<file path="src/rtl/fpg8_pkg.sv">
// Shared FPG8 encodings: opcodes, ALU controls, GPR selects, sequencer states
// and the strobe bundle produced by the control decoder.
package fpg8_pkg;

    typedef enum logic [3:0] {
        OpNop  = 4'd0,
        OpAdd  = 4'd1,
        OpSub  = 4'd2,
        OpAnd  = 4'd3,
        OpOr   = 4'd4,
        OpXor  = 4'd5,
        OpNot  = 4'd6,
        OpMov  = 4'd7,
        OpLd   = 4'd8,
        OpSt   = 4'd9,
        OpHalt = 4'd15
    } opcode_e;

    typedef enum logic [2:0] {
        AluAdd  = 3'd0,
        AluSub  = 3'd1,
        AluAnd  = 3'd2,
        AluOr   = 3'd3,
        AluXor  = 3'd4,
        AluNot  = 3'd5,
        AluPass = 3'd6,
        AluInc  = 3'd7
    } alu_ctrl_e;

    typedef enum logic [2:0] {
        SelRd1 = 3'd0,
        SelRd2 = 3'd1,
        SelRs1 = 3'd2,
        SelRs2 = 3'd3,
        SelPc  = 3'd4
    } gpr_sel_e;

    typedef enum logic [3:0] {
        StF0  = 4'd0,
        StF1  = 4'd1,
        StF2  = 4'd2,
        StDec = 4'd3,
        StE0  = 4'd4,
        StE1  = 4'd5,
        StE2  = 4'd6,
        StM0  = 4'd7,
        StM1  = 4'd8,
        StM2  = 4'd9,
        StHlt = 4'd10
    } state_e;

    typedef struct packed {
        alu_ctrl_e alu_control;
        gpr_sel_e  gpr_select;
        logic      gpr_in;
        logic      gpr_out;
        logic      ir_in;
        logic      mar_in;
        logic      mdr_in;
        logic      mdr_out;
        logic      ram_read;
        logic      ram_write;
        logic      y_in;
        logic      y_offset_in;
        logic      z_in;
        logic      z_out;
    } strobes_t;

    // Two-operand ALU instructions: ADD..XOR.
    function automatic logic is_alu2(input logic [3:0] op);
        return (op >= OpAdd) && (op <= OpXor);
    endfunction

    // Single-operand instructions that skip the Y load.
    function automatic logic is_unary(input logic [3:0] op);
        return (op == OpNot) || (op == OpMov);
    endfunction

    function automatic logic is_mem(input logic [3:0] op);
        return (op == OpLd) || (op == OpSt);
    endfunction

    function automatic alu_ctrl_e op_to_alu(input logic [3:0] op);
        case (op)
            OpSub:   return AluSub;
            OpAnd:   return AluAnd;
            OpOr:    return AluOr;
            OpXor:   return AluXor;
            OpNot:   return AluNot;
            OpMov:   return AluPass;
            default: return AluAdd;
        endcase
    endfunction

endpackage

</file>
<file path="src/rtl/control_sequencer_if.sv">
// Control bundle between the sequencer (master) and the FPG8 datapath (slave).
interface control_sequencer_if;

    logic       run;
    logic [3:0] opcode;
    logic       S;

    logic [2:0] ALU_control;
    logic       GPR_in;
    logic       GPR_out;
    logic [2:0] GPR_select;
    logic       IR_in;
    logic       MAR_in;
    logic       MDR_in;
    logic       MDR_out;
    logic       RAM_enable_read;
    logic       RAM_enable_write;
    logic       Y_in;
    logic       Y_out;
    logic       Y_offset_in;
    logic       Z_in;
    logic       Z_out;

    logic       halted;
    logic       illegal_op;
    logic [3:0] state;

    modport master (
        input  run, opcode, S,
        output ALU_control, GPR_in, GPR_out, GPR_select, IR_in, MAR_in, MDR_in, MDR_out,
               RAM_enable_read, RAM_enable_write, Y_in, Y_out, Y_offset_in, Z_in, Z_out,
               halted, illegal_op, state
    );

    modport slave (
        output run, opcode, S,
        input  ALU_control, GPR_in, GPR_out, GPR_select, IR_in, MAR_in, MDR_in, MDR_out,
               RAM_enable_read, RAM_enable_write, Y_in, Y_out, Y_offset_in, Z_in, Z_out,
               halted, illegal_op, state
    );

endinterface

</file>
<file path="src/rtl/control_decode.sv">
// Moore decode of the sequencer state (plus latched opcode) into datapath strobes.
module control_decode
    import fpg8_pkg::*;
(
    input  state_e     state_i,
    input  logic [3:0] op_i,
    input  logic       s_i,
    input  logic       enable_i,
    output strobes_t   strobes_o
);

    // One state -> one strobe set; everything is dropped while disabled.
    always_comb begin
        strobes_o = '0;
        case (state_i)
            StF0: begin
                strobes_o.gpr_out     = 1'b1;
                strobes_o.gpr_select  = SelPc;
                strobes_o.mar_in      = 1'b1;
                strobes_o.alu_control = AluInc;
                strobes_o.z_in        = 1'b1;
            end
            StF1: begin
                strobes_o.ram_read   = 1'b1;
                strobes_o.z_out      = 1'b1;
                strobes_o.gpr_in     = 1'b1;
                strobes_o.gpr_select = SelPc;
            end
            StF2: begin
                strobes_o.mdr_out = 1'b1;
                strobes_o.ir_in   = 1'b1;
            end
            StE0: begin
                strobes_o.gpr_out     = 1'b1;
                strobes_o.gpr_select  = SelRs1;
                strobes_o.y_in        = 1'b1;
                strobes_o.y_offset_in = s_i;
            end
            StE1: begin
                strobes_o.gpr_out     = 1'b1;
                strobes_o.gpr_select  = is_unary(op_i) ? SelRs1 : SelRs2;
                strobes_o.alu_control = op_to_alu(op_i);
                strobes_o.z_in        = 1'b1;
            end
            StE2: begin
                strobes_o.z_out      = 1'b1;
                strobes_o.gpr_in     = 1'b1;
                strobes_o.gpr_select = SelRd1;
            end
            StM0: begin
                strobes_o.gpr_out    = 1'b1;
                strobes_o.gpr_select = SelRs1;
                strobes_o.mar_in     = 1'b1;
            end
            StM1: begin
                if (op_i == OpLd) begin
                    strobes_o.ram_read = 1'b1;
                end else begin
                    strobes_o.gpr_out    = 1'b1;
                    strobes_o.gpr_select = SelRs2;
                    strobes_o.mdr_in     = 1'b1;
                end
            end
            StM2: begin
                if (op_i == OpLd) begin
                    strobes_o.mdr_out    = 1'b1;
                    strobes_o.gpr_in     = 1'b1;
                    strobes_o.gpr_select = SelRd1;
                end else begin
                    strobes_o.ram_write = 1'b1;
                end
            end
            default: ;
        endcase
        if (!enable_i) begin
            strobes_o = '0;
        end
    end

endmodule

</file>
<file path="src/rtl/control_sequencer.sv">
// FPG8 hardwired sequencer: state register, decode-time branch latch and
// sticky status flags; strobes come from control_decode.
module control_sequencer
    import fpg8_pkg::*;
(
    input  logic                clk,
    input  logic                reset,
    control_sequencer_if.master bus
);

    state_e     state_q;
    logic [3:0] op_q;
    logic       s_q;
    logic       illegal_op_q;
    logic       halted_q;
    logic       strobe_enable;
    strobes_t   strobes;

    assign strobe_enable = bus.run & ~reset;

    // Step one micro-state per edge; DEC captures the IR fields so the execute
    // states never depend on the live IR.
    always_ff @(posedge clk) begin
        if (reset) begin
            state_q      <= StF0;
            op_q         <= 4'd0;
            s_q          <= 1'b0;
            illegal_op_q <= 1'b0;
            halted_q     <= 1'b0;
        end else if (bus.run) begin
            case (state_q)
                StF0: state_q <= StF1;
                StF1: state_q <= StF2;
                StF2: state_q <= StDec;
                StDec: begin
                    op_q <= bus.opcode;
                    s_q  <= bus.S;
                    if (is_alu2(bus.opcode)) begin
                        state_q <= StE0;
                    end else if (is_unary(bus.opcode)) begin
                        state_q <= StE1;
                    end else if (is_mem(bus.opcode)) begin
                        state_q <= StM0;
                    end else if (bus.opcode == OpHalt) begin
                        state_q  <= StHlt;
                        halted_q <= 1'b1;
                    end else if (bus.opcode == OpNop) begin
                        state_q <= StF0;
                    end else begin
                        state_q      <= StF0;
                        illegal_op_q <= 1'b1;
                    end
                end
                StE0:    state_q <= StE1;
                StE1:    state_q <= StE2;
                StE2:    state_q <= StF0;
                StM0:    state_q <= StM1;
                StM1:    state_q <= StM2;
                StM2:    state_q <= StF0;
                StHlt:   state_q <= StHlt;
                default: state_q <= StF0;
            endcase
        end
    end

    control_decode u_decode (
        .state_i  (state_q),
        .op_i     (op_q),
        .s_i      (s_q),
        .enable_i (strobe_enable),
        .strobes_o(strobes)
    );

    assign bus.ALU_control      = strobes.alu_control;
    assign bus.GPR_in           = strobes.gpr_in;
    assign bus.GPR_out          = strobes.gpr_out;
    assign bus.GPR_select       = strobes.gpr_select;
    assign bus.IR_in            = strobes.ir_in;
    assign bus.MAR_in           = strobes.mar_in;
    assign bus.MDR_in           = strobes.mdr_in;
    assign bus.MDR_out          = strobes.mdr_out;
    assign bus.RAM_enable_read  = strobes.ram_read;
    assign bus.RAM_enable_write = strobes.ram_write;
    assign bus.Y_in             = strobes.y_in;
    assign bus.Y_out            = 1'b0;
    assign bus.Y_offset_in      = strobes.y_offset_in;
    assign bus.Z_in             = strobes.z_in;
    assign bus.Z_out            = strobes.z_out;
    assign bus.halted           = halted_q;
    assign bus.illegal_op       = illegal_op_q;
    assign bus.state            = state_q;

endmodule

</file>
<file path="src/flat_wrapper.sv">
// flat-port wrapper written by rule: the top's interface ports become plain ports
module control_sequencer_flat import fpg8_pkg::*;
  (clk, reset, bus_run, bus_opcode, bus_S, bus_ALU_control, bus_GPR_in, bus_GPR_out, bus_GPR_select, bus_IR_in, bus_MAR_in, bus_MDR_in, bus_MDR_out, bus_RAM_enable_read, bus_RAM_enable_write, bus_Y_in, bus_Y_out, bus_Y_offset_in, bus_Z_in, bus_Z_out, bus_halted, bus_illegal_op, bus_state);
  control_sequencer_if bus_i ();
  input  logic clk;
  input  logic reset;
  input wire logic [$bits(bus_i.run)-1:0] bus_run;
  input wire logic [$bits(bus_i.opcode)-1:0] bus_opcode;
  input wire logic [$bits(bus_i.S)-1:0] bus_S;
  output wire logic [$bits(bus_i.ALU_control)-1:0] bus_ALU_control;
  output wire logic [$bits(bus_i.GPR_in)-1:0] bus_GPR_in;
  output wire logic [$bits(bus_i.GPR_out)-1:0] bus_GPR_out;
  output wire logic [$bits(bus_i.GPR_select)-1:0] bus_GPR_select;
  output wire logic [$bits(bus_i.IR_in)-1:0] bus_IR_in;
  output wire logic [$bits(bus_i.MAR_in)-1:0] bus_MAR_in;
  output wire logic [$bits(bus_i.MDR_in)-1:0] bus_MDR_in;
  output wire logic [$bits(bus_i.MDR_out)-1:0] bus_MDR_out;
  output wire logic [$bits(bus_i.RAM_enable_read)-1:0] bus_RAM_enable_read;
  output wire logic [$bits(bus_i.RAM_enable_write)-1:0] bus_RAM_enable_write;
  output wire logic [$bits(bus_i.Y_in)-1:0] bus_Y_in;
  output wire logic [$bits(bus_i.Y_out)-1:0] bus_Y_out;
  output wire logic [$bits(bus_i.Y_offset_in)-1:0] bus_Y_offset_in;
  output wire logic [$bits(bus_i.Z_in)-1:0] bus_Z_in;
  output wire logic [$bits(bus_i.Z_out)-1:0] bus_Z_out;
  output wire logic [$bits(bus_i.halted)-1:0] bus_halted;
  output wire logic [$bits(bus_i.illegal_op)-1:0] bus_illegal_op;
  output wire logic [$bits(bus_i.state)-1:0] bus_state;
  assign bus_i.run = bus_run;
  assign bus_i.opcode = bus_opcode;
  assign bus_i.S = bus_S;
  assign bus_ALU_control = bus_i.ALU_control;
  assign bus_GPR_in = bus_i.GPR_in;
  assign bus_GPR_out = bus_i.GPR_out;
  assign bus_GPR_select = bus_i.GPR_select;
  assign bus_IR_in = bus_i.IR_in;
  assign bus_MAR_in = bus_i.MAR_in;
  assign bus_MDR_in = bus_i.MDR_in;
  assign bus_MDR_out = bus_i.MDR_out;
  assign bus_RAM_enable_read = bus_i.RAM_enable_read;
  assign bus_RAM_enable_write = bus_i.RAM_enable_write;
  assign bus_Y_in = bus_i.Y_in;
  assign bus_Y_out = bus_i.Y_out;
  assign bus_Y_offset_in = bus_i.Y_offset_in;
  assign bus_Z_in = bus_i.Z_in;
  assign bus_Z_out = bus_i.Z_out;
  assign bus_halted = bus_i.halted;
  assign bus_illegal_op = bus_i.illegal_op;
  assign bus_state = bus_i.state;
  control_sequencer u_core (.clk(clk), .reset(reset), .bus(bus_i));
endmodule
</file>
<file path="config.mk">
export PLATFORM = ihp-sg13g2
export DESIGN_NAME = control_sequencer_flat
export DESIGN_NICKNAME = d
export VERILOG_FILES = /design/src/rtl/fpg8_pkg.sv /design/src/rtl/control_sequencer_if.sv /design/src/rtl/control_decode.sv /design/src/rtl/control_sequencer.sv /design/src/flat_wrapper.sv
export SDC_FILE = /design/constraint.sdc
export NUM_CORES = 1
export LEC_CHECK = 0
export ABC_AREA = 1
export BUFFER_PORTS_ARGS = -buffer_cell sg13g2_buf_2
export CAP_MARGIN = 0
export CORE_AREA = 22 22 85 88
export DETAILED_ROUTE_END_ITERATION = 12
export DIE_AREA = 0 0 107 110
export PLACE_DENSITY_LB_ADDON = 0.2
export SLEW_MARGIN = 25
export SYNTH_ARGS = -nofsm -noshare
export SYNTH_HDL_FRONTEND = slang
export SYNTH_SLANG_ARGS = --single-unit
</file>
<file path="constraint.sdc">
create_clock -name clk -period 1.95 [get_ports clk]
set_input_delay 0.39 -clock clk [delete_from_list [all_inputs] [get_ports clk]]
set_output_delay 0.39 -clock clk [all_outputs]
set_load 0.1 [all_outputs]
</file>
# Word-level counts from Yosys, hierarchy flattened
# Cells that the tools add are included.
# op_classes
mux	25
magnitude_cmp	2
n_reduce_logical	15
eq_ne	22
n_bitwise	7
# ops
op	count
== test 4 x 3 -> 1 bit (second input constant)	10
case mux 4 bit (9 select lines)	1
== test 4 bit (second input constant)	7
two-way mux 18 bit	1
case mux 3 bit (6 select lines)	1
== test 4 x 2 -> 1 bit (second input constant)	4
two-way mux 4 bit	4
case mux 3 bit (5 select lines)	1
two-way mux 1 bit	10
OR reduction 2 bit	5
logical NOT 4 bit	2
case mux 1 bit (2 select lines)	4
AND reduction 7 bit	1
NOT 1 bit	6
case mux 3 bit (2 select lines)	1
AND reduction 6 bit	1
== test 4 x 1 -> 1 bit (second input constant)	1
>= comparator 4 x 1 -> 1 bit (second input constant)	1
<= comparator 4 x 3 -> 1 bit (second input constant)	1
two-way mux 2 bit	2
OR reduction 4 bit	1
logical OR 1 bit	3
AND reduction 2 bit	1
bitwise AND 1 bit	1
logical AND 1 bit	1
# totals
register_bits	11
word_cells	76
out_inout_bits	25

# Longest topological paths before layout
# logic_depth
word_depth	6
mapped_depth	8
ltp_nobuf	8

# Hierarchy
# From an unflattened synthesis, not the netlist that was laid out.
# hier_totals
hier_cells	152
hier_area_um2	1681.9
# by_module_without_submodules
module	cells_each	area_per_inst_um2	n_inst
control_sequencer	89	1193.9	1
control_decode	63	488.1	1

# Least setup slack after synthesis
# Ideal clock, no wire load.
# synth_timing
path_kind	register to output
start	reg u_core.state_q[2] (netlist: u_core.bus.state[2])
end	out bus_Y_offset_in
setup_slack_ps	-143
required_ps	1560
path_stages_with_launch	7
arrival_time_ps	1703
path_cell_list	dfrbpq_1 > inv_8 > nor2_1 > inv_1 > nor2_1 > and2_1 > and2_1
# synth_between
elab_chain_cells	3
# synth_lines
item	line_no	rtl
start: declaration	control_sequencer.sv:11	state_e state_q;
start signal: assignment	control_sequencer.sv:25	state_q <= StF0;
start signal: assignment	control_sequencer.sv:32	StF0: state_q <= StF1;
start signal: assignment	control_sequencer.sv:33	StF1: state_q <= StF2;
== test 4 x 3 -> 1 bit	control_decode.sv:15	case (state_i)
two-way mux 2 bit	control_decode.sv:15	
two-way mux 18 bit	control_decode.sv:75	if (!enable_i) begin
end: declaration	flat_wrapper.sv:22	output wire logic [$bits(bus_i.Y_offset_in)-1:0] bus_Y_offset_in;
# Every way passes these cells.

# Worst setup path after layout
# layout_timing
start	in reset
end	out bus_ALU_control[0]
# layout_between
elab_chain_cells	3
# layout_lines
item	line_no	rtl
start: declaration	flat_wrapper.sv:6	input logic reset;
NOT 1 bit	control_sequencer.sv:19	assign strobe_enable = bus.run & ~reset;
bitwise AND 1 bit	control_sequencer.sv:19	
two-way mux 18 bit	control_decode.sv:75	
end: declaration	flat_wrapper.sv:10	output wire logic [$bits(bus_i.ALU_control)-1:0] bus_ALU_control;
# Every way passes these cells.

==> key figures <==
Finish
  – Multi-input gate area: 846 sq um
  – Area grow syn2layout: 29.9%
  – Reg area: 544 sq um
  – Fill count: 255
  – Post-route insts no fill: 190
  – Fin nets: 199
  – Diodes inserted: 0
  – Share of cells above drive strength 1: 0.258

STA
  – Worst relative slew slack: 0.912
  – Post-route minimum period: 1660 ps
  – Skew final: 7.17 ps
  – Setup TNS Final: 0 ps
  – Tightest Pin Transition: 221 ps
  – Final Hold Fails: 0
  – Worst setup margin: 287 ps
  – Setup violators final: 0
  – Fmax achieved: 601 MHz
  – RSZ-0062 raised after global routing: no
  – Slew Limit Fails: 0
  – Final period util: 0.853
  – Max-fanout violation count: 0

Routing
  – Metal2 WL: 1.96 mm
  – Drt total wl: 3.66 mm
  – Metal3 wire len: 1.62 mm
  – Vias: 993
  – Via density: 5.23
  – ANT nets after route: 0
  – DR iter-0 viols: 60
  – 1st-pass router iterations: 4
  – Detail Route Metal4 WL: 77 microns
  – DR WL/cell: 19.3 microns
  – Post-route DRC: 0

Critical path
  – CP Capture Point: bus_ALU_control[0]
  – Critical path startpoint: reset
  – Worst reg2reg path depth: 6
  – Critical path arrival: 1270 ps
  – Crit path max fanout: 7
  – Critical Path RT: 1560 ps
  – R2R setup slack: 840 ps
  – Crit start category: input pin
  – Setup crit end kind: primary output
  – R2r startpoint: u_core.bus.state[1]$_SDFFE_PP0P_
  – Worst reg2reg endpoint: u_core.op_q[1]$_SDFFE_PP0P_
  – Critical path class: input pin to primary output

Synth
  – Synth top area cells: dfrbpq_1 (33%), nand2_1 (9.7%), inv_1 (9.2%), o21ai_1 (7.7%), nor2_1 (7.5%)
  – Yosys top cell by area: dfrbpq_1
  – Mean area per synthesized cell: 11.5 sq um
  – Ys Warns: 1
  – Register area share after synthesis: 0.326
  – Top cell type's share of synthesized area: 0.326
  – Most frequent cell after synthesis: inv_1
  – Synth Instances: 144
  – Post-Syn Area: 1650 sq um
  – Most frequent cells after synthesis: inv_1 (28), nand2_1 (22), nor2_1 (17), o21ai_1 (14), dfrbpq_1 (11)
  – Synth Flop Type: dfrbpq_1
  – Netlist cell types: 24
  – Post-synthesis sequential element count: 11

Global route
  – Vias in the first global route: 1,029
  – First-pass GRT wire length: 5.85 mm
  – Overflow after GRT: 0
  – Largest net degree at the start of global routing: 9
  – Gr usage total: 0.0449
  – Initial antenna violation count: 0

Floorplan
  – Die Area: 11,800 sq um
  – IO Count: 33
  – # Taps: 0
  – Rows: 17
  – Die height: 110 microns
  – Initial core utilization: 0.409
  – Core box area: 4040 sq um
  – Die Wd: 107 microns

CTS
  – CTS root buf: buf_2
  – Post-CTS Hold Fix Bufs: 0
  – # H-tree levels: 1
  – Post-CTS Setup Repair Bufs: 0
  – CTS Buffer Depth: 2
  – Skew-Pair Late Insertion Delay: 170 ps
  – CTS tree: built
  – TritonCTS Buffers: 3
  – CTS resizes: 0
  – Clock transition at the registers of the reported paths: 60 ps
  – Clk sinks: 11

Placed design
  – Placer Congestion: 0.491
  – # placed instances: 186
  – Pre-CTS setup slack: 288 ps
  – Port bufs: 31
  – Post-DP HPWL: 3.19 mm

Pwr
  – VDD IR max: 0.00301 V
  – P per Cell Area: 267 nW/um^2
  – Leak: 129 nW

Hold path
  – Worst Hold Class: flop to flop

Outcome
  – Outcome: complete, no violations

Job
  – Max_cap viols: 0
-- cell usage in the layout (no fill, tap or decap), drive strengths merged --
cell	netlist	final
a21o	1	1
a21oi	10	10
a22oi	3	3
and2	2	2
buf	3	38
dfrbpq	11	11
inv	31	32
nand2	26	26
nand2b	2	2
nand3	8	8
nand4	1	1
nor2	19	19
nor2b	2	2
nor3	9	9
o21ai	14	14
tiehi	1	11
tielo	1	1
-- worst min-delay path by stage --
stage               cells past startpoint  slack (ps)                              to                            from
global placement                        2         290  u_core.bus.halted$_SDFFE_PP0P_  u_core.bus.halted$_SDFFE_PP0P_
finish                                  2         310         u_core.s_q$_SDFFE_PP0P_         u_core.s_q$_SDFFE_PP0P_
detailed placement                      2         290         u_core.s_q$_SDFFE_PP0P_         u_core.s_q$_SDFFE_PP0P_
CTS                                     2         310         u_core.s_q$_SDFFE_PP0P_         u_core.s_q$_SDFFE_PP0P_
floorplan                               2         260         u_core.s_q$_SDFFE_PP0P_         u_core.s_q$_SDFFE_PP0P_
global route                            2         330         u_core.s_q$_SDFFE_PP0P_         u_core.s_q$_SDFFE_PP0P_
-- where the power goes --
group	switching [mW]	internal [mW]	total, mW
clock	0.0492	0.0324	0.0817
combinational	0.126	0.0438	0.170
sequential	0.00745	0.314	0.321
total	0.183	0.390	0.573
-- routing by layer --
metal / up-vias / part of all wire / global-route usage
Metal4: 0 / 0.021 / 0
Metal3: 20 / 0.44 / 0.0678
Metal2: 434 / 0.54 / 0.117
Metal1: 539 / - / -
Metal5: - / 0 / 0
-- per-stage QoR --
stage / instance area (sq um) / hold slack, ps / util / total power [mW]
final: 2150 / 309 / 0.531 / 0.573
after floorplan: 1730 / 265 / - / 0.452
after global placement: 2110 / 285 / 0.523 / 0.496
after global routing: 2150 / 330 / 0.531 / 0.596
after detailed placement: 2110 / 295 / 0.523 / 0.497
after CTS: 2150 / 314 / 0.531 / 0.574
-- state kept, by name, summed over array words and instances, names as in the netlist --
name / count
u_core.bus.illegal_op: 1
u_core.op_q: 4
u_core.s_q: 1
u_core.bus.state: 4
u_core.bus.halted: 1
-- final cells by class --
| cell class | instances | share of cell area |
|---|---|---|
| Timing Repair Buffer | 35 | 0.205 |
| Tie cell | 12 | 0.0406 |
| Inverter | 31 | 0.0913 |
| Multi-Input combinational cell | 97 | 0.394 |
| Sequential cell | 11 | 0.254 |
| Clock inverter | 1 | 0.00254 |
| Clock buffer | 3 | 0.0127 |
-- kinds of logic (layout without fill, tap and decap cells) --
family                 after synthesis  after routing  share of synthesized area
AND/OR/NAND/NOR                     69             69                      0.348
buffers and inverters               34             70                      0.155
AO/OA/AOI/OAI                       28             28                      0.162
flip-flops                          11             11                      0.326
other                                2             12                    0.00878
-- critical path: stages --
cell	delay, ps
buf_2	90
inv_8	40
nand2_2	100
nor3_2	170
nand2_2	120
o21ai_1	220
buf_16	150
No activity file was read; power rests on OpenSTA's default activity.
